This run uses the ASAP7 PDK with modified .lib files. The gates' delay, capacitance and power values were changed, so the results differ from those of the original ASAP7. The other PDK files (.lef, .gds, wire RC) are unchanged.

$ cat src/rtl/cm0_dap_cdc_pkg.sv
// Shared types and constants for the DAP CDC request/acknowledge receiver.
package cm0_dap_cdc_pkg;

    typedef enum logic [1:0] {
        ST_IDLE     = 2'd0,
        ST_OPEN     = 2'd1,
        ST_CAPT     = 2'd2,
        ST_WAIT_LOW = 2'd3
    } cdc_state_e;

    localparam int SETTLE_CNT_W    = 3;

    localparam int SYNC_STAGES_MIN = 2;
    localparam int SYNC_STAGES_MAX = 4;
    localparam int SETTLE_MIN      = 0;
    localparam int SETTLE_MAX      = 7;

endpackage

$ cat src/rtl/cm0_dap_cdc_mask_gate.sv
// Bank of dedicated AND2 cells masking the asynchronous data bus.
// Each cell must be kept as-is by the implementation flow (don't-touch, resize allowed).
module cm0_dap_cdc_mask_gate
    import cm0_dap_cdc_pkg::*;
#(
    parameter int WIDTH = 32
) (
    input  logic [WIDTH-1:0] data_i,
    input  logic             mask_i,
    output logic [WIDTH-1:0] data_o
);

    for (genvar i = 0; i < WIDTH; i++) begin : g_and2
        and u_and2 (data_o[i], data_i[i], mask_i);
    end

endmodule

$ cat src/rtl/cm0_dap_cdc_rx_capture.sv
// Destination side of the four-phase CDC transfer: synchronise REQ, open the mask, capture, acknowledge.
// Optional feature macro: CM0_DAP_CDC_PROTERR_EN (abort and flag when REQ falls while the mask is open).
module cm0_dap_cdc_rx_capture
    import cm0_dap_cdc_pkg::*;
#(
    parameter int WIDTH       = 32,
    parameter int SYNC_STAGES = 2,
    parameter int SETTLE      = 1,
    parameter int PRESENT     = 1
) (
    input  logic             HCLK,
    input  logic             HRESETn,
    input  logic             REQ_ASYNC,
    input  logic [WIDTH-1:0] DATAIN,
    output logic             ACK,
    output logic             MASKn,
    output logic [WIDTH-1:0] DATAOUT,
    output logic             VALID,
`ifdef CM0_DAP_CDC_PROTERR_EN
    output logic             BUSY,
    output logic             PROTERR
`else
    output logic             BUSY
`endif
);

    logic [WIDTH-1:0] masked;

    if (PRESENT != 0) begin : g_core
        logic [SYNC_STAGES-1:0]  sync_q;
        logic                    req_s;
        cdc_state_e              state_q, state_d;
        logic [SETTLE_CNT_W-1:0] cnt_q, cnt_d;
        logic                    mask_q, mask_d;
        logic                    ack_q, ack_d;
        logic                    valid_q, valid_d;
        logic [WIDTH-1:0]        dataout_q;
        logic                    capture;
`ifdef CM0_DAP_CDC_PROTERR_EN
        logic                    proterr_q, proterr_d;
`endif

        assign req_s = sync_q[SYNC_STAGES-1];

        // The mask gate is the only logic between DATAIN and the capture register.
        cm0_dap_cdc_mask_gate #(
            .WIDTH (WIDTH)
        ) u_mask_gate (
            .data_i (DATAIN),
            .mask_i (mask_q),
            .data_o (masked)
        );

        always_comb begin
            state_d = state_q;
            cnt_d   = cnt_q;
            mask_d  = mask_q;
            ack_d   = ack_q;
            valid_d = 1'b0;
            capture = 1'b0;
`ifdef CM0_DAP_CDC_PROTERR_EN
            proterr_d = 1'b0;
`endif
            unique case (state_q)
                ST_IDLE: begin
                    if (req_s) begin
                        state_d = ST_OPEN;
                        mask_d  = 1'b1;
                        cnt_d   = SETTLE_CNT_W'(SETTLE);
                    end
                end
                ST_OPEN: begin
`ifdef CM0_DAP_CDC_PROTERR_EN
                    if (!req_s) begin
                        state_d   = ST_IDLE;
                        mask_d    = 1'b0;
                        proterr_d = 1'b1;
                    end else if (cnt_q != '0) begin
                        cnt_d = cnt_q - SETTLE_CNT_W'(1);
                    end else begin
                        state_d = ST_CAPT;
                    end
`else
                    if (cnt_q != '0) begin
                        cnt_d = cnt_q - SETTLE_CNT_W'(1);
                    end else begin
                        state_d = ST_CAPT;
                    end
`endif
                end
                ST_CAPT: begin
                    capture = 1'b1;
                    valid_d = 1'b1;
                    ack_d   = 1'b1;
                    mask_d  = 1'b0;
                    state_d = ST_WAIT_LOW;
                end
                ST_WAIT_LOW: begin
                    ack_d = 1'b1;
                    if (!req_s) begin
                        ack_d   = 1'b0;
                        state_d = ST_IDLE;
                    end
                end
                default: state_d = ST_IDLE;
            endcase
        end

        always_ff @(posedge HCLK or negedge HRESETn) begin
            if (!HRESETn) begin
                sync_q    <= '0;
                state_q   <= ST_IDLE;
                cnt_q     <= '0;
                mask_q    <= 1'b0;
                ack_q     <= 1'b0;
                valid_q   <= 1'b0;
                dataout_q <= '0;
`ifdef CM0_DAP_CDC_PROTERR_EN
                proterr_q <= 1'b0;
`endif
            end else begin
                sync_q  <= {sync_q[SYNC_STAGES-2:0], REQ_ASYNC};
                state_q <= state_d;
                cnt_q   <= cnt_d;
                mask_q  <= mask_d;
                ack_q   <= ack_d;
                valid_q <= valid_d;
                if (capture) begin
                    dataout_q <= masked;
                end
`ifdef CM0_DAP_CDC_PROTERR_EN
                proterr_q <= proterr_d;
`endif
            end
        end

        assign ACK     = ack_q;
        assign MASKn   = mask_q;
        assign DATAOUT = dataout_q;
        assign VALID   = valid_q;
        assign BUSY    = (state_q != ST_IDLE);
`ifdef CM0_DAP_CDC_PROTERR_EN
        assign PROTERR = proterr_q;
`endif
    end else begin : g_absent
        logic unused_inputs;

        assign unused_inputs = ^{HCLK, HRESETn, REQ_ASYNC, DATAIN};
        assign masked        = '0;
        assign ACK           = 1'b0;
        assign MASKn         = 1'b0;
        assign DATAOUT       = '0;
        assign VALID         = 1'b0;
        assign BUSY          = 1'b0;
`ifdef CM0_DAP_CDC_PROTERR_EN
        assign PROTERR       = 1'b0;
`endif
    end

endmodule

$ cat config.mk
export PLATFORM = asap7
export DESIGN_NAME = cm0_dap_cdc_rx_capture
export DESIGN_NICKNAME = d
export VERILOG_FILES = /design/src/rtl/cm0_dap_cdc_pkg.sv /design/src/rtl/cm0_dap_cdc_mask_gate.sv /design/src/rtl/cm0_dap_cdc_rx_capture.sv
export SDC_FILE = /design/constraint.sdc
export NUM_CORES = 1
export LEC_CHECK = 0
export BC_NLDM_LIB_FILES = /design/modified/asap7sc7p5t_AO_RVT_FF_nldm_211120.lib /design/modified/asap7sc7p5t_INVBUF_RVT_FF_nldm_220122.lib /design/modified/asap7sc7p5t_OA_RVT_FF_nldm_211120.lib /design/modified/asap7sc7p5t_SIMPLE_RVT_FF_nldm_211120.lib /design/modified/asap7sc7p5t_SEQ_RVT_FF_nldm_220123.lib
export BUFFER_PORTS_ARGS = -buffer_cell BUFx2_ASAP7_75t_R
export CAP_MARGIN = 20
export CORE_AREA = 2 2 13.6 13.8
export CORNER = BC
export DETAILED_ROUTE_END_ITERATION = 10
export DIE_AREA = 0 0 15.6 15.8
export GPL_TIMING_DRIVEN = 0
export HOLD_SLACK_MARGIN = 2.0
export PLACE_DENSITY = 0.55
export SETUP_SLACK_MARGIN = 5.0
export SYNTH_ARGS = -nofsm -noshare
export SYNTH_HDL_FRONTEND = slang
export SYNTH_HIERARCHICAL = 1
export SYNTH_MINIMUM_KEEP_SIZE = 0
export SYNTH_SLANG_ARGS = --single-unit
$ cat constraint.sdc
# times in ps, capacitances in fF
create_clock -name HCLK -period 160 [get_ports HCLK]
set_clock_uncertainty 5 [all_clocks]
set_input_delay 16 -clock HCLK [delete_from_list [all_inputs] [get_ports HCLK]]
set_output_delay 16 -clock HCLK [all_outputs]
set_load 2 [all_outputs]
$ cat asap7_excerpts/config.mk
# Some lines of asap7/config.mk
# A value set with ?= is a default, which the design's own settings replace.
export DONT_USE_CELLS          = *x1p*_ASAP7* *xp*_ASAP7*
export DONT_USE_CELLS          += SDF* ICG*
export IO_PLACER_H             ?= M4
export IO_PLACER_V             ?= M5
export PLACE_DENSITY ?= 0.60
export MIN_ROUTING_LAYER       ?= M2
export MIN_CLK_ROUTING_LAYER   ?= M4
export MAX_ROUTING_LAYER       ?= M7
$ cat asap7_excerpts/tech.lef
# Some lines of asap7/lef/asap7_tech_1x_201209.lef
LAYER M2
  TYPE ROUTING ;
  DIRECTION HORIZONTAL ;
  WIDTH 0.018 ;
  PITCH 0.045 0.036 ;
END M2
LAYER M3
  TYPE ROUTING ;
  DIRECTION VERTICAL ;
  PITCH 0.036 ;
  WIDTH 0.018 ;
END M3
LAYER M4
  TYPE ROUTING ;
  DIRECTION HORIZONTAL ;
  PITCH 0.048 ;
  WIDTH 0.024 ;
END M4
LAYER M5
  TYPE ROUTING ;
  DIRECTION VERTICAL ;
  PITCH 0.048 ;
  WIDTH 0.024 ;
END M5
LAYER M6
  TYPE ROUTING ;
  DIRECTION HORIZONTAL ;
  PITCH 0.064 ;
  WIDTH 0.032 ;
END M6
LAYER M7
  TYPE ROUTING ;
  DIRECTION VERTICAL ;
  PITCH 0.064 ;
  WIDTH 0.032 ;
  TYPE ROUTING ;
  DIRECTION VERTICAL ;
END M7
# Some lines of asap7/lef/asap7sc7p5t_28_R_1x_220121a.lef
SITE asap7sc7p5t
  CLASS CORE ;
  SIZE 0.054 BY 0.270 ;
END asap7sc7p5t
$ cat asap7_excerpts/setRC.tcl
# Some lines of asap7/setRC.tcl
# kohm/um and fF/um, for estimates until the routed wires are extracted.
set_layer_rc -layer M2 -resistance 4.62311E-02 -capacitance 1.84542E-01
set_layer_rc -layer M3 -resistance 3.63251E-02 -capacitance 1.53955E-01
set_layer_rc -layer M4 -resistance 2.03083E-02 -capacitance 1.89434E-01
set_layer_rc -layer M5 -resistance 1.93005E-02 -capacitance 1.71593E-01
set_layer_rc -layer M6 -resistance 1.18619E-02 -capacitance 1.76146E-01
set_layer_rc -layer M7 -resistance 1.25311E-02 -capacitance 1.47030E-01
set_wire_rc -signal -resistance 3.23151E-02 -capacitance 1.73323E-01
set_wire_rc -clock -resistance 5.13971E-02 -capacitance 1.44549E-01
$ cat asap7_excerpts/modified/cells.lib
/* modified .lib (not the original values) */
/* An excerpt, not the whole library; the values are the modified ones that the flow read. Cells:
   for some kinds of gate, the type with the most instances after synthesis of run 1. Some cells of
   the worst setup path after synthesis of run 1 are included. Delay tables are given for some arcs
   of that path, cut to the rows and columns near its slews and loads. Of an arc's conditions, only
   those that set its delay on the path are kept. The other tables are samples, cut to their first
   index points. Units and nominal conditions, the same in each file, are given once. Other cells,
   attributes and tables are omitted. */
/* /design/modified/asap7sc7p5t_AO_RVT_FF_nldm_211120.lib (modified) */
library (asap7sc7p5t_AO_RVT_FF_nldm_211120) {
  delay_model : table_lookup;
  capacitive_load_unit (1,ff);
  leakage_power_unit : "1pW";
  time_unit : "1ps";
  voltage_unit : "1V";
  nom_voltage : 0.77;
  lu_table_template (delay_template_7x7_x1) {
    variable_1 : input_net_transition;
    variable_2 : total_output_net_capacitance;
  }
  power_lut_template (power_template_7x7_x1) {
    variable_1 : input_transition_time;
    variable_2 : total_output_net_capacitance;
  }
  cell (AO21x2_ASAP7_75t_R) {
    area : 0.10206;
    leakage_power () {
      value : 88.443;
    }
    pin (Y) {
      direction : output;
      function : "(A1 * A2) + (B)";
      timing () {
        related_pin : "B";
        timing_sense : positive_unate;
        timing_type : combinational;
        when : "(!A1 * A2)";
        cell_rise (delay_template_7x7_x1) {
          index_1 ("10, 20, 40");
          index_2 ("1.44, 2.88");
          values ( \
            "17.013, 19.8849", \
            "20.29, 23.1969", \
            "24.759, 27.7259" \
          );
        }
      }
      internal_power () {
        related_pin : "B";
        when : "(!A1 * !A2)";
        rise_power (power_template_7x7_x1) {
          index_1 ("5, 10, 20");
          index_2 ("1.44, 2.88, 5.76");
          values ( \
            "0.160558, 0.168596, 0.177075", \
            "0.152424, 0.158603, 0.168245", \
            "0.153708, 0.155775, 0.165891" \
          );
        }
      }
    }
    pin (A1) {
      direction : input;
      capacitance : 0.613439;
    }
    pin (A2) {
      direction : input;
      capacitance : 0.629202;
    }
    pin (B) {
      direction : input;
      capacitance : 0.629453;
    }
  }
}
/* /design/modified/asap7sc7p5t_INVBUF_RVT_FF_nldm_220122.lib (modified) */
library (asap7sc7p5t_INVBUF_RVT_FF_nldm_211120) {
  lu_table_template (delay_template_7x7_x1) {
    variable_1 : input_net_transition;
    variable_2 : total_output_net_capacitance;
  }
  cell (BUFx6f_ASAP7_75t_R) {
    area : 0.1458;
    leakage_power () {
      value : 271.367;
    }
    pin (Y) {
      direction : output;
      function : "A";
      timing () {
        related_pin : "A";
        timing_sense : positive_unate;
        timing_type : combinational;
        cell_rise (delay_template_7x7_x1) {
          index_1 ("40, 80, 160");
          index_2 ("5.76, 11.52");
          values ( \
            "17.2378, 19.756", \
            "21.109, 23.7114", \
            "25.8977, 28.6461" \
          );
        }
      }
    }
    pin (A) {
      direction : input;
      capacitance : 1.67978;
    }
  }
  cell (INVx1_ASAP7_75t_R) {
    area : 0.04374;
    leakage_power () {
      value : 22.5052;
    }
    pin (Y) {
      direction : output;
      function : "!A";
      timing () {
        related_pin : "A";
        timing_sense : negative_unate;
        timing_type : combinational;
        cell_rise (delay_template_7x7_x1) {
          index_1 ("10, 20, 40");
          index_2 ("5.76, 11.52, 23.04");
          values ( \
            "21.8028, 38.0911, 70.6117", \
            "25.5721, 41.8086, 74.2535", \
            "33.0573, 49.5512, 82.1257" \
          );
        }
      }
    }
    pin (A) {
      direction : input;
      capacitance : 0.902505;
    }
  }
}
/* /design/modified/asap7sc7p5t_OA_RVT_FF_nldm_211120.lib (modified) */
library (asap7sc7p5t_OA_RVT_FF_nldm_211120) {
  lu_table_template (delay_template_7x7_x1) {
    variable_1 : input_net_transition;
    variable_2 : total_output_net_capacitance;
  }
  cell (OA21x2_ASAP7_75t_R) {
    area : 0.10206;
    leakage_power () {
      value : 82.8751;
    }
    pin (Y) {
      direction : output;
      function : "(A1 * B) + (A2 * B)";
      timing () {
        related_pin : "A1";
        timing_sense : positive_unate;
        timing_type : combinational;
        cell_rise (delay_template_7x7_x1) {
          index_1 ("5, 10, 20");
          index_2 ("1.44, 2.88, 5.76");
          values ( \
            "15.4645, 17.9666, 22.2526", \
            "16.9095, 19.4122, 23.6948", \
            "19.68, 22.1569, 26.4308" \
          );
        }
      }
    }
    pin (A1) {
      direction : input;
      capacitance : 0.60599;
    }
    pin (A2) {
      direction : input;
      capacitance : 0.63552;
    }
    pin (B) {
      direction : input;
      capacitance : 0.623595;
    }
  }
}
/* /design/modified/asap7sc7p5t_SIMPLE_RVT_FF_nldm_211120.lib (modified) */
library (asap7sc7p5t_SIMPLE_RVT_FF_nldm_250407) {
  lu_table_template (delay_template_7x7) {
    variable_1 : input_net_transition;
    variable_2 : total_output_net_capacitance;
  }
  power_lut_template (power_template_7x7) {
    variable_1 : input_transition_time;
    variable_2 : total_output_net_capacitance;
  }
  cell (AND2x4_ASAP7_75t_R) {
    area : 0.1458;
    cell_leakage_power : 129.776;
    leakage_power () {
      value : 129.776;
    }
    pin (Y) {
      direction : output;
      function : "(A * B)";
      timing () {
        related_pin : "A";
        timing_sense : positive_unate;
        timing_type : combinational;
        cell_rise (delay_template_7x7) {
          index_1 ("10, 20");
          index_2 ("2.88, 5.76");
          values ( \
            "20.582, 23.9806", \
            "22.8961, 26.3148" \
          );
        }
      }
      internal_power () {
        related_pin : "B";
        rise_power (power_template_7x7) {
          index_1 ("5, 10");
          index_2 ("2.88, 5.76");
          values ( \
            "1.30893, 1.35309", \
            "1.2896, 1.33185" \
          );
        }
      }
    }
    pin (A) {
      direction : input;
      capacitance : 1.15086;
    }
    pin (B) {
      direction : input;
      capacitance : 1.10905;
    }
  }
  cell (NAND2x1_ASAP7_75t_R) {
    area : 0.08748;
    cell_leakage_power : 70.8321;
    leakage_power () {
      value : 70.8321;
    }
    pin (Y) {
      direction : output;
      function : "(!A) + (!B)";
      timing () {
        related_pin : "A";
        timing_sense : negative_unate;
        timing_type : combinational;
        cell_rise (delay_template_7x7) {
          index_1 ("5, 10");
          index_2 ("0.72, 1.44");
          values ( \
            "8.68553, 10.9281", \
            "10.5213, 12.7772" \
          );
        }
      }
    }
    pin (A) {
      direction : input;
      capacitance : 1.52136;
    }
    pin (B) {
      direction : input;
      capacitance : 1.52358;
    }
  }
  cell (NOR2x1_ASAP7_75t_R) {
    area : 0.08748;
    cell_leakage_power : 42.6618;
    leakage_power () {
      value : 42.6618;
    }
    pin (Y) {
      direction : output;
      function : "(!A * !B)";
      timing () {
        related_pin : "A";
        timing_sense : negative_unate;
        timing_type : combinational;
        cell_rise (delay_template_7x7) {
          index_1 ("5, 10");
          index_2 ("0.72, 1.44, 2.88");
          values ( \
            "6.45256, 8.24906, 11.7628", \
            "7.61158, 9.46542, 12.9967" \
          );
        }
      }
    }
    pin (A) {
      direction : input;
      capacitance : 1.12212;
    }
    pin (B) {
      direction : input;
      capacitance : 1.13732;
    }
  }
  cell (OR3x1_ASAP7_75t_R) {
    area : 0.08748;
    cell_leakage_power : 87.368;
    leakage_power () {
      value : 87.368;
    }
    pin (Y) {
      direction : output;
      function : "(A) + (B) + (C)";
      timing () {
        related_pin : "A";
        timing_sense : positive_unate;
        timing_type : combinational;
        cell_rise (delay_template_7x7) {
          index_1 ("5, 10");
          index_2 ("0.72, 1.44");
          values ( \
            "13.5803, 16.4099", \
            "15.4934, 18.3265" \
          );
        }
      }
    }
    pin (A) {
      direction : input;
      capacitance : 0.830193;
    }
    pin (B) {
      direction : input;
      capacitance : 0.778747;
    }
    pin (C) {
      direction : input;
      capacitance : 0.82076;
    }
  }
  cell (TIEHIx1_ASAP7_75t_R) {
    area : 0.04374;
    cell_leakage_power : 0.605392;
    leakage_power () {
      value : 0.605392;
    }
    pin (H) {
      direction : output;
      function : "1";
    }
  }
}
/* /design/modified/asap7sc7p5t_SEQ_RVT_FF_nldm_220123.lib (modified) */
library (asap7sc7p5t_SEQ_RVT_FF_nldm_220123) {
  lu_table_template (delay_template_7x7) {
    variable_1 : input_net_transition;
    variable_2 : total_output_net_capacitance;
  }
  power_lut_template (passive_power_template_7x1) {
    variable_1 : input_transition_time;
  }
  cell (DFFASRHQNx1_ASAP7_75t_R) {
    area : 0.37908;
    leakage_power () {
      value : 223.085;
    }
    pin (QN) {
      direction : output;
      function : "IQN";
      timing () {
        related_pin : "CLK";
        timing_sense : non_unate;
        timing_type : rising_edge;
        cell_fall (delay_template_7x7) {
          index_1 ("5, 10");
          index_2 ("0.72, 1.44, 2.88");
          values ( \
            "43.8269, 48.5288, 56.1079", \
            "45.6655, 50.3735, 57.9534" \
          );
        }
      }
    }
    pin (CLK) {
      direction : input;
      capacitance : 0.503152;
      internal_power () {
        when : "(!D * !RESETN * !SETN * !QN)";
        rise_power (passive_power_template_7x1) {
          index_1 ("5, 10");
          values ( \
            "0.29436, 0.290101" \
          );
        }
      }
    }
    pin (D) {
      direction : input;
      capacitance : 0.623429;
    }
    pin (RESETN) {
      direction : input;
      capacitance : 0.802909;
    }
    pin (SETN) {
      direction : input;
      capacitance : 1.16446;
    }
    ff (IQN,IQNN) {
      clear : "!SETN";
      clocked_on : "CLK";
      next_state : "!D";
      preset : "!RESETN";
    }
  }
}
The following results are with the modified .lib, not the original.
== The excerpt's cells in the synthesized netlist of run 1 ==
Cells by type
  DFFASRHQNx1: count 42, total area 15.921 µm²
  INVx1: count 38, total area 1.662 µm²
  AND2x4: count 31, total area 4.520 µm²
  AO21x2: count 30, total area 3.062 µm²
  OA21x2: count 9, total area 0.919 µm²
  BUFx6f: count 7, total area 1.021 µm²
  OR3x1: count 5, total area 0.437 µm²
  NAND2x1: count 2, total area 0.175 µm²
  NOR2x1: count 1, total area 0.087 µm²
  TIEHIx1: count 1, total area 0.044 µm²
  types not in the excerpt (14): count 50, total area 4.884 µm²
  total: count 216, total area 32.732 µm²

== Worst setup path after synthesis of run 1, arc by arc ==
Ideal clock, no wire load.
Start of the path
  kind: register -> register
  launch clock arrival: 0.0 ps
Arc by arc
  DFFASRHQNx1: arc CLK -> QN, edge in and out rise -> fall, input slew 0.0 ps, fanout 1, load 0.90 fF, arc delay 43.2 ps
  INVx1: arc A -> Y, edge in and out fall -> rise, input slew 18.7 ps, fanout 7, load 8.82 fF, arc delay 33.7 ps
  BUFx6f: arc A -> Y, edge in and out rise -> rise, input slew 58.8 ps, fanout 10, load 11.51 fF, arc delay 21.6 ps
  AND2x4: arc A -> Y, edge in and out rise -> rise, input slew 13.5 ps, fanout 1, load 0.66 fF, arc delay 18.8 ps
  AND3x1: arc C -> Y, edge in and out rise -> rise, input slew 7.0 ps, fanout 1, load 0.62 fF, arc delay 23.2 ps
  AO21x2: arc B -> Y, edge in and out rise -> rise, input slew 11.9 ps, fanout 1, load 0.62 fF, arc delay 16.0 ps
End of the path
  arrival time: 156.5 ps
  required time: 137.2 ps
  slack: -19.2 ps

The following results are with the modified .lib, not the original.
==> qor.csv, run 1 <==
stage,metric,value,unit
status,status,"finished, violations left",
status,violated checks,setup timing,
global_routing,GRT Total Usage,0.0431,
setup_path,FF-to-FF path depth,6,
synthesis,Ys Warns,33,
setup_path,crit start category,register,
setup_path,r2r startpoint,MASKn,
place,gp weighted congestion,0.510,
pwr,pwr dens,51200,mW/mm^2
setup_path,worst path bufs/invs,3,
setup_path,worst-path fanout max,5,
synthesis,post-synthesis sequential area ratio,0.486,
clock_tree,"Reg clk slew, reported paths",16,ps
run,max_cap viols,0,
clock_tree,CTS buffer count,5,
pwr,Net Sw Frac,0.406,
floorplanning,Initial Utilization,0.245,
pwr,sequential power share,0.243,
synthesis,Synth Cell Area,32.7,sq um
min_path,hold crit path type,in2async,
pwr,combinational power share,0.670,
synthesis,library cells used by synthesis,24,
sta,relative slew slack,0.738,
setup_path,CP Data Required Time,176,ps
sta,measured slew at the worst slew-check pin,83.7,ps
pwr,P_sw,0.968,mW
setup_path,Crit-path slowest cell,DFFASRHQNx1,
clock_tree,CTS tree,done,
floorplanning,number of I/O pins,71,
clock_tree,Root Buffer,BUFx4,
place,detailed placement HPWL,594,microns
setup_path,CP Capture Type,register,
cells_and_area,Final Util,0.349,
global_routing,total gr overflow,0,
floorplanning,Core Footprint,134,sq um
setup_path,Setup Crit Path Kind,reg2reg,
cells_and_area,n_diodes,0,
floorplanning,number of core rows,43,
pwr,leakage,24.0,nW
floorplanning,Die ar.,246,sq um
sta,Peak Freq,5550,MHz
floorplanning,Die Span Y,15.8,microns
setup_path,flop-to-flop setup slack,-20,ps
drt,drt initial violations,51,
synthesis,#FFs+latches synth,42,
place,I/O Buffers,70,
sta,Final Hold Fails,0,
drt,Post-Route WL,859,microns
drt,Final ANT Viol Nets,0,
pwr,Max VDD drop,7.82,mV
clock_tree,Clock Sink Count,42,
setup_path,"slowest stage delay, CP",54,ps
setup_path,Crit path arrival time,196,ps
sta,Worst Slack Setup Final,-20.1,ps
drt,vias,2415,
sta,fin crit share,1.13,
sta,final setup vio count,37,
setup_path,Worst R2R End,DATAOUT[31],
pwr,clock share of power,0.087,
pwr,P_int,1.42,mW
cells_and_area,share of layout cells above drive strength 1,0.547,
sta,min cycle time layout,180,ps
place,DP Worst Slack,-22.9,ps
setup_path,Top delay family on crit path,flip-flops,
drt,average wire per standard cell,1.89,microns
setup_path,"critical path, cell by cell",INVx2 > BUFx6f > BUFx12f > AND2x4 > AND3x1 > AO21x2,
synthesis,Post-Syn Area per Cell,0.152,sq um
cells_and_area,Area Overhead vs Synth,42.5,%
drt,drt drc,0,
synthesis,cells after synthesis,216,
floorplanning,die width,15.6,microns
sta,RSZ-0062 raised after global routing,true,
global_routing,global-route wire length before repair,1320,microns
cells_and_area,nets@finish,403,
drt,Vias per Instance,5.31,
global_routing,vias in the first global route,2382,
clock_tree,clock latency on the worst-skew pair,37,ps
clock_tree,CTS H-tree lvls,2,
clock_tree,Longest Clk Path Bufs,2,
drt,1st-pass router iterations,2,
global_routing,pin count of the biggest net entering global routing,28,
sta,fin. max-slew vios,0,
==> power by group through the flow <==
stage | Combinational (mW) | Sequential [mW] | Clock (mW)
finish | 1.60 | 0.580 | 0.208
global route | 1.68 | 0.588 | 0.229
CTS | 1.53 | 0.586 | 0.216
detailed placement | 1.34 | 0.608 | 0
global placement | 1.33 | 0.607 | 0
floorplan | 1.03 | 0.600 | 0
==> flip-flops by register name, summed over array words and instances (netlist names) <==
signal	count
ACK	1
g_core.cnt_q	3
DATAOUT	32
g_core.sync_q	2
VALID	1
g_core.state_q	2
MASKn	1
==> synthesized netlist by cell type <==
master,number,area (sq um)
AND2x2,2,0.175
AND2x4,31,4.52
AND3x1,29,2.54
AND4x1,1,0.102
AO21x1,3,0.262
AO21x2,30,3.06
AOI211x1,1,0.175
AOI21x1,2,0.233
BUFx12f,1,0.262
BUFx2,2,0.146
BUFx3,2,0.175
BUFx4f,2,0.233
BUFx6f,7,1.02
DFFASRHQNx1,42,15.9
INVx1,38,1.66
INVx3,2,0.146
INVx8,1,0.146
NAND2x1,2,0.175
NAND2x2,1,0.146
NOR2x1,1,0.0875
OA21x2,9,0.919
OAI22x1,1,0.146
OR3x1,5,0.437
TIEHIx1,1,0.0437
==> worst max path at each step <==
stage | start | endpoint | slack (ps) | cells past startpoint
floorplan | MASKn | DATAOUT[14] | -11 | 5
global placement | g_core.state_q[0] | DATAOUT[29] | -22 | 4
detailed placement | g_core.state_q[0] | DATAOUT[28] | -23 | 4
CTS | MASKn | DATAOUT[31] | -19 | 6
global route | MASKn | DATAOUT[30] | -23 | 6
finish | MASKn | DATAOUT[31] | -20 | 6
==> cell usage in the layout, fill, tap and decap left out <==
| cell | Yosys | final |
|---|---|---|
| NAND2x2 | 1 | 2 |
| BUFx3 | 2 | 19 |
| BUFx2 | 2 | 78 |
| TIEHIx1 | 1 | 42 |
| AOI211x1 | 1 | 1 |
| NOR2x2 | 0 | 1 |
| BUFx12 | 0 | 1 |
| AO21x1 | 3 | 3 |
| OAI22x1 | 1 | 1 |
| NAND2x1 | 2 | 1 |
| AO21x2 | 30 | 30 |
| AND2x4 | 31 | 32 |
| AOI21x1 | 2 | 2 |
| DFFASRHQNx1 | 42 | 42 |
| OR3x1 | 5 | 5 |
| BUFx4 | 0 | 5 |
| OA21x2 | 9 | 9 |
| INVx1 | 38 | 40 |
| AND2x2 | 2 | 1 |
| BUFx6f | 7 | 14 |
| INVx2 | 0 | 1 |
| BUFx4f | 2 | 4 |
| INVx8 | 1 | 1 |
| INVx3 | 2 | 2 |
| BUFx12f | 1 | 2 |
| AND4x1 | 1 | 1 |
| AND3x1 | 29 | 29 |
==> cells by family after synthesis <==
kind of cell    count (synthesis)  synth area share
compound gates                 46             0.147
simple gates                   72             0.250
other cells                     1           0.00134
flops                          42             0.486
buf+inv                        55             0.116
==> per-stage QoR <==
step	cell area (sq um)	std cells	hold slack [ps]	total power, mW	setup TNS (ps)
global route	46.6	455	6.51	2.50	-679
finish	46.6	455	6.88	2.39	-557
detailed placement	42.2	413	8.50	1.94	-708
global placement	42.2	413	8.46	1.94	-707
floorplan	34.5	257	-9.28	1.63	-319
CTS	45.6	447	6.50	2.33	-500
==> worst min-delay path: stages <==
cell and delay, ps:
BUFx2 8, BUFx2 10, BUFx2 10, BUFx2 34
==> what timing repair did <==
action | in CTS | in global routing
hold buffers | 8 | 0
endpoints found under the setup margin | 41 | 40
gates resized for setup | 19 | 7
pin swaps | 6 | 7
cloned | 4 | 0
setup buffers | 14 | 8
hold endpoints to repair | 43 | 0
==> per-layer routing <==
metal  global-route usage  share of wire  vias to the layer above  wire length (microns)
M2                 0.0922           0.42                     1324                    358
M4                 0.0192          0.076                       44                     65
M5                 0.0178          0.065                        0                     56
M1                      -              -                      937                      -
M3                 0.0823           0.44                      110                    378
M7                      0              0                        -                      0
M6                      0              0                        0                      0
==> layout make-up <==
cell class / instances / area [sq um]
fill: 680 / 86.9
tie: 42 / 1.84
inverter: 41 / 1.97
sequential: 42 / 15.9
timing repair buffer: 104 / 8.60
multi-input combinational: 118 / 13.2
clock buffer: 5 / 0.510
clock inverter: 3 / 0.131
buffer: 14 / 2.01
tap: 86 / 2.51
Power figures use the tool's default switching activity.
==> inputs of run 2 (changes only) <==
--- a/config.mk
+++ b/config.mk
@@ -8,13 +8,13 @@
 export BC_NLDM_LIB_FILES = /design/modified/asap7sc7p5t_AO_RVT_FF_nldm_211120.lib /design/modified/asap7sc7p5t_INVBUF_RVT_FF_nldm_220122.lib /design/modified/asap7sc7p5t_OA_RVT_FF_nldm_211120.lib /design/modified/asap7sc7p5t_SIMPLE_RVT_FF_nldm_211120.lib /design/modified/asap7sc7p5t_SEQ_RVT_FF_nldm_220123.lib
 export BUFFER_PORTS_ARGS = -buffer_cell BUFx2_ASAP7_75t_R
 export CAP_MARGIN = 20
-export CORE_AREA = 2 2 13.6 13.8
+export CORE_AREA = 2 2 10.4 10.6
 export CORNER = BC
 export DETAILED_ROUTE_END_ITERATION = 10
-export DIE_AREA = 0 0 15.6 15.8
+export DIE_AREA = 0 0 12.4 12.6
 export GPL_TIMING_DRIVEN = 0
 export HOLD_SLACK_MARGIN = 2.0
-export PLACE_DENSITY = 0.55
+export PLACE_DENSITY = 0.84
 export SETUP_SLACK_MARGIN = 5.0
 export SYNTH_ARGS = -nofsm -noshare
 export SYNTH_HDL_FRONTEND = slang
The following results are with the modified .lib, not the original.
==> run 2 against run 1 <==
The run still ends with setup timing unresolved. Sequential share of layout area rose by 1.4 points. Final cell count fell by 7.3%. Routed wire length fell by 14%. Cell area fell by 3.9%. Register-to-register slack barely moved. Die area fell by 37%. Hold slack got worse by 5.8 ps. Critical endpoint is now DATAOUT[8]. Non-clock buffer count fell by 9. Critical path type unchanged. Via count fell by 0.99%.
==> qor.csv, run 2 (synthesized netlist as in run 1, its figures left out) <==
stage,metric,value,unit
status,status,"finished, violations left",
status,violated checks,setup timing,
sta,fin. max-slew vios,0,
global_routing,global-route wire length before repair,1140,microns
sta,measured slew at the worst slew-check pin,122,ps
setup_path,CP Capture Type,register,
clock_tree,"Reg clk slew, reported paths",23,ps
global_routing,pin count of the biggest net entering global routing,43,
place,gp weighted congestion,0.524,
sta,RSZ-0062 raised after global routing,true,
cells_and_area,share of layout cells above drive strength 1,0.536,
setup_path,CP Data Required Time,175,ps
min_path,hold crit path type,in2async,
setup_path,CP Capture Point,DATAOUT[8],
clock_tree,Root Buffer,BUFx2,
run,max_cap viols,0,
pwr,pwr dens,51000,mW/mm^2
place,dpl cells,389,
place,detailed placement HPWL,540,microns
cells_and_area,"Design Area, Final",44.8,sq um
place,I/O Buffers,70,
cells_and_area,Final Util,0.644,
setup_path,crit start category,register,
cells_and_area,n_diodes,0,
clock_tree,Longest Clk Path Bufs,2,
sta,Worst Slack Setup Final,-20.7,ps
cells_and_area,highest-count cells in the layout ignoring fill and taps,"83 x BUFx2, 42 x DFFASRHQNx1, 42 x TIEHIx1",
cells_and_area,max reg flops,32,
global_routing,vias in the first global route,2327,
sta,fin crit share,1.13,
drt,drt drc,0,
drt,1st-pass router iterations,2,
floorplanning,number of core rows,31,
floorplanning,Initial Utilization,0.470,
setup_path,flop-to-flop setup slack,-21,ps
sta,setup TNS,-544,ps
clock_tree,Clock Sink Count,42,
setup_path,r2r startpoint,MASKn,
sta,final hold slack,1.12,ps
setup_path,Crit path arrival time,196,ps
cells_and_area,Finished Layout Cells,422,
clock_tree,CTS buffer count,5,
drt,average wire per standard cell,1.76,microns
pwr,leakage,22.9,nW
drt,Post-Route WL,741,microns
floorplanning,die width,12.4,microns
floorplanning,Die Span Y,12.6,microns
floorplanning,Die ar.,156,sq um
clock_tree,CTS tree,done,
sta,Final Hold Fails,0,
global_routing,GRT Total Usage,0.0560,
drt,Final ANT Viol Nets,0,
pwr,"Power, Total",2.29,mW
global_routing,total gr overflow,0,
setup_path,Worst R2R End,DATAOUT[8],
setup_path,FF-to-FF path depth,6,
cells_and_area,nets@finish,394,
cells_and_area,Area Overhead vs Synth,36.9,%
sta,relative slew slack,0.618,
drt,drt initial violations,26,
floorplanning,number of I/O pins,71,
place,dpl cell area,41.5,sq um
pwr,Max VDD drop,13.0,mV
setup_path,Setup Crit Path Kind,reg2reg,
floorplanning,Core Footprint,69.6,sq um
sta,min cycle time layout,181,ps
cells_and_area,"commonest non-fill, non-tap cell in the layout",BUFx2,
sta,final setup vio count,36,
setup_path,worst-path fanout max,5,
drt,vias,2391,
clock_tree,clock latency on the worst-skew pair,34,ps
setup_path,Critical Path Source,MASKn,
drt,Vias per Instance,5.67,
place,DP Worst Slack,-18.4,ps
clock_tree,CTS H-tree lvls,2,
sta,Peak Freq,5530,MHz
-- run 2: how the worst min path moves through the flow --
stage | from | end | cells past startpoint
6_report | HRESETn | DATAOUT[4] | 3
5_1_grt | HRESETn | DATAOUT[4] | 3
4_1_cts | HRESETn | DATAOUT[4] | 3
3_5_place_dp | REQ_ASYNC | g_core.sync_q[0] | 1
3_3_place_gp | REQ_ASYNC | g_core.sync_q[0] | 1
2_1_floorplan | HRESETn | ACK | 0
-- run 2: layer usage --
metal / vias up / wire (microns) / part of all wire / track usage
M7: - / 0 / 0 / 0
M6: 0 / 0 / 0 / 0
M5: 0 / 47 / 0.063 / 0.0232
M4: 40 / 80 / 0.11 / 0.0289
M3: 150 / 354 / 0.48 / 0.108
M2: 1282 / 259 / 0.35 / 0.116
M1: 919 / - / - / -
-- run 2: cell type report --
type	instances	area, sq um
buffer	14	2.04
tie	42	1.84
tap	62	1.81
inverter	41	1.98
clock inverter	1	0.0437
multi-input combinational	118	13.0
timing repair buffer	95	7.60
fill	388	24.8
sequential	42	15.9
clock buffer	7	0.554
-- run 2: power by group --
group / internal (mW) / total, mW / switching [mW]
Clock: 0.0601 / 0.188 / 0.128
Combinational: 0.782 / 1.52 / 0.735
Sequential: 0.515 / 0.580 / 0.0649
-- run 2: critical path: stages, from the launching register on --
cell and delay, ps:
DFFASRHQNx1 56, INVx2 13, BUFx6f 15, BUFx4f 15, AND2x4 19, AND3x1 25
AO21x2 17
-- run 2: what timing repair did --
action / CTS / global route
pin swaps: 5 / 6
hold endpoints to repair: 43 / 0
resized for setup: 10 / 11
endpoints found under the setup margin: 40 / 41
hold buffers: 6 / 0
setup buffers: 13 / 3
gates cloned: 0 / 3
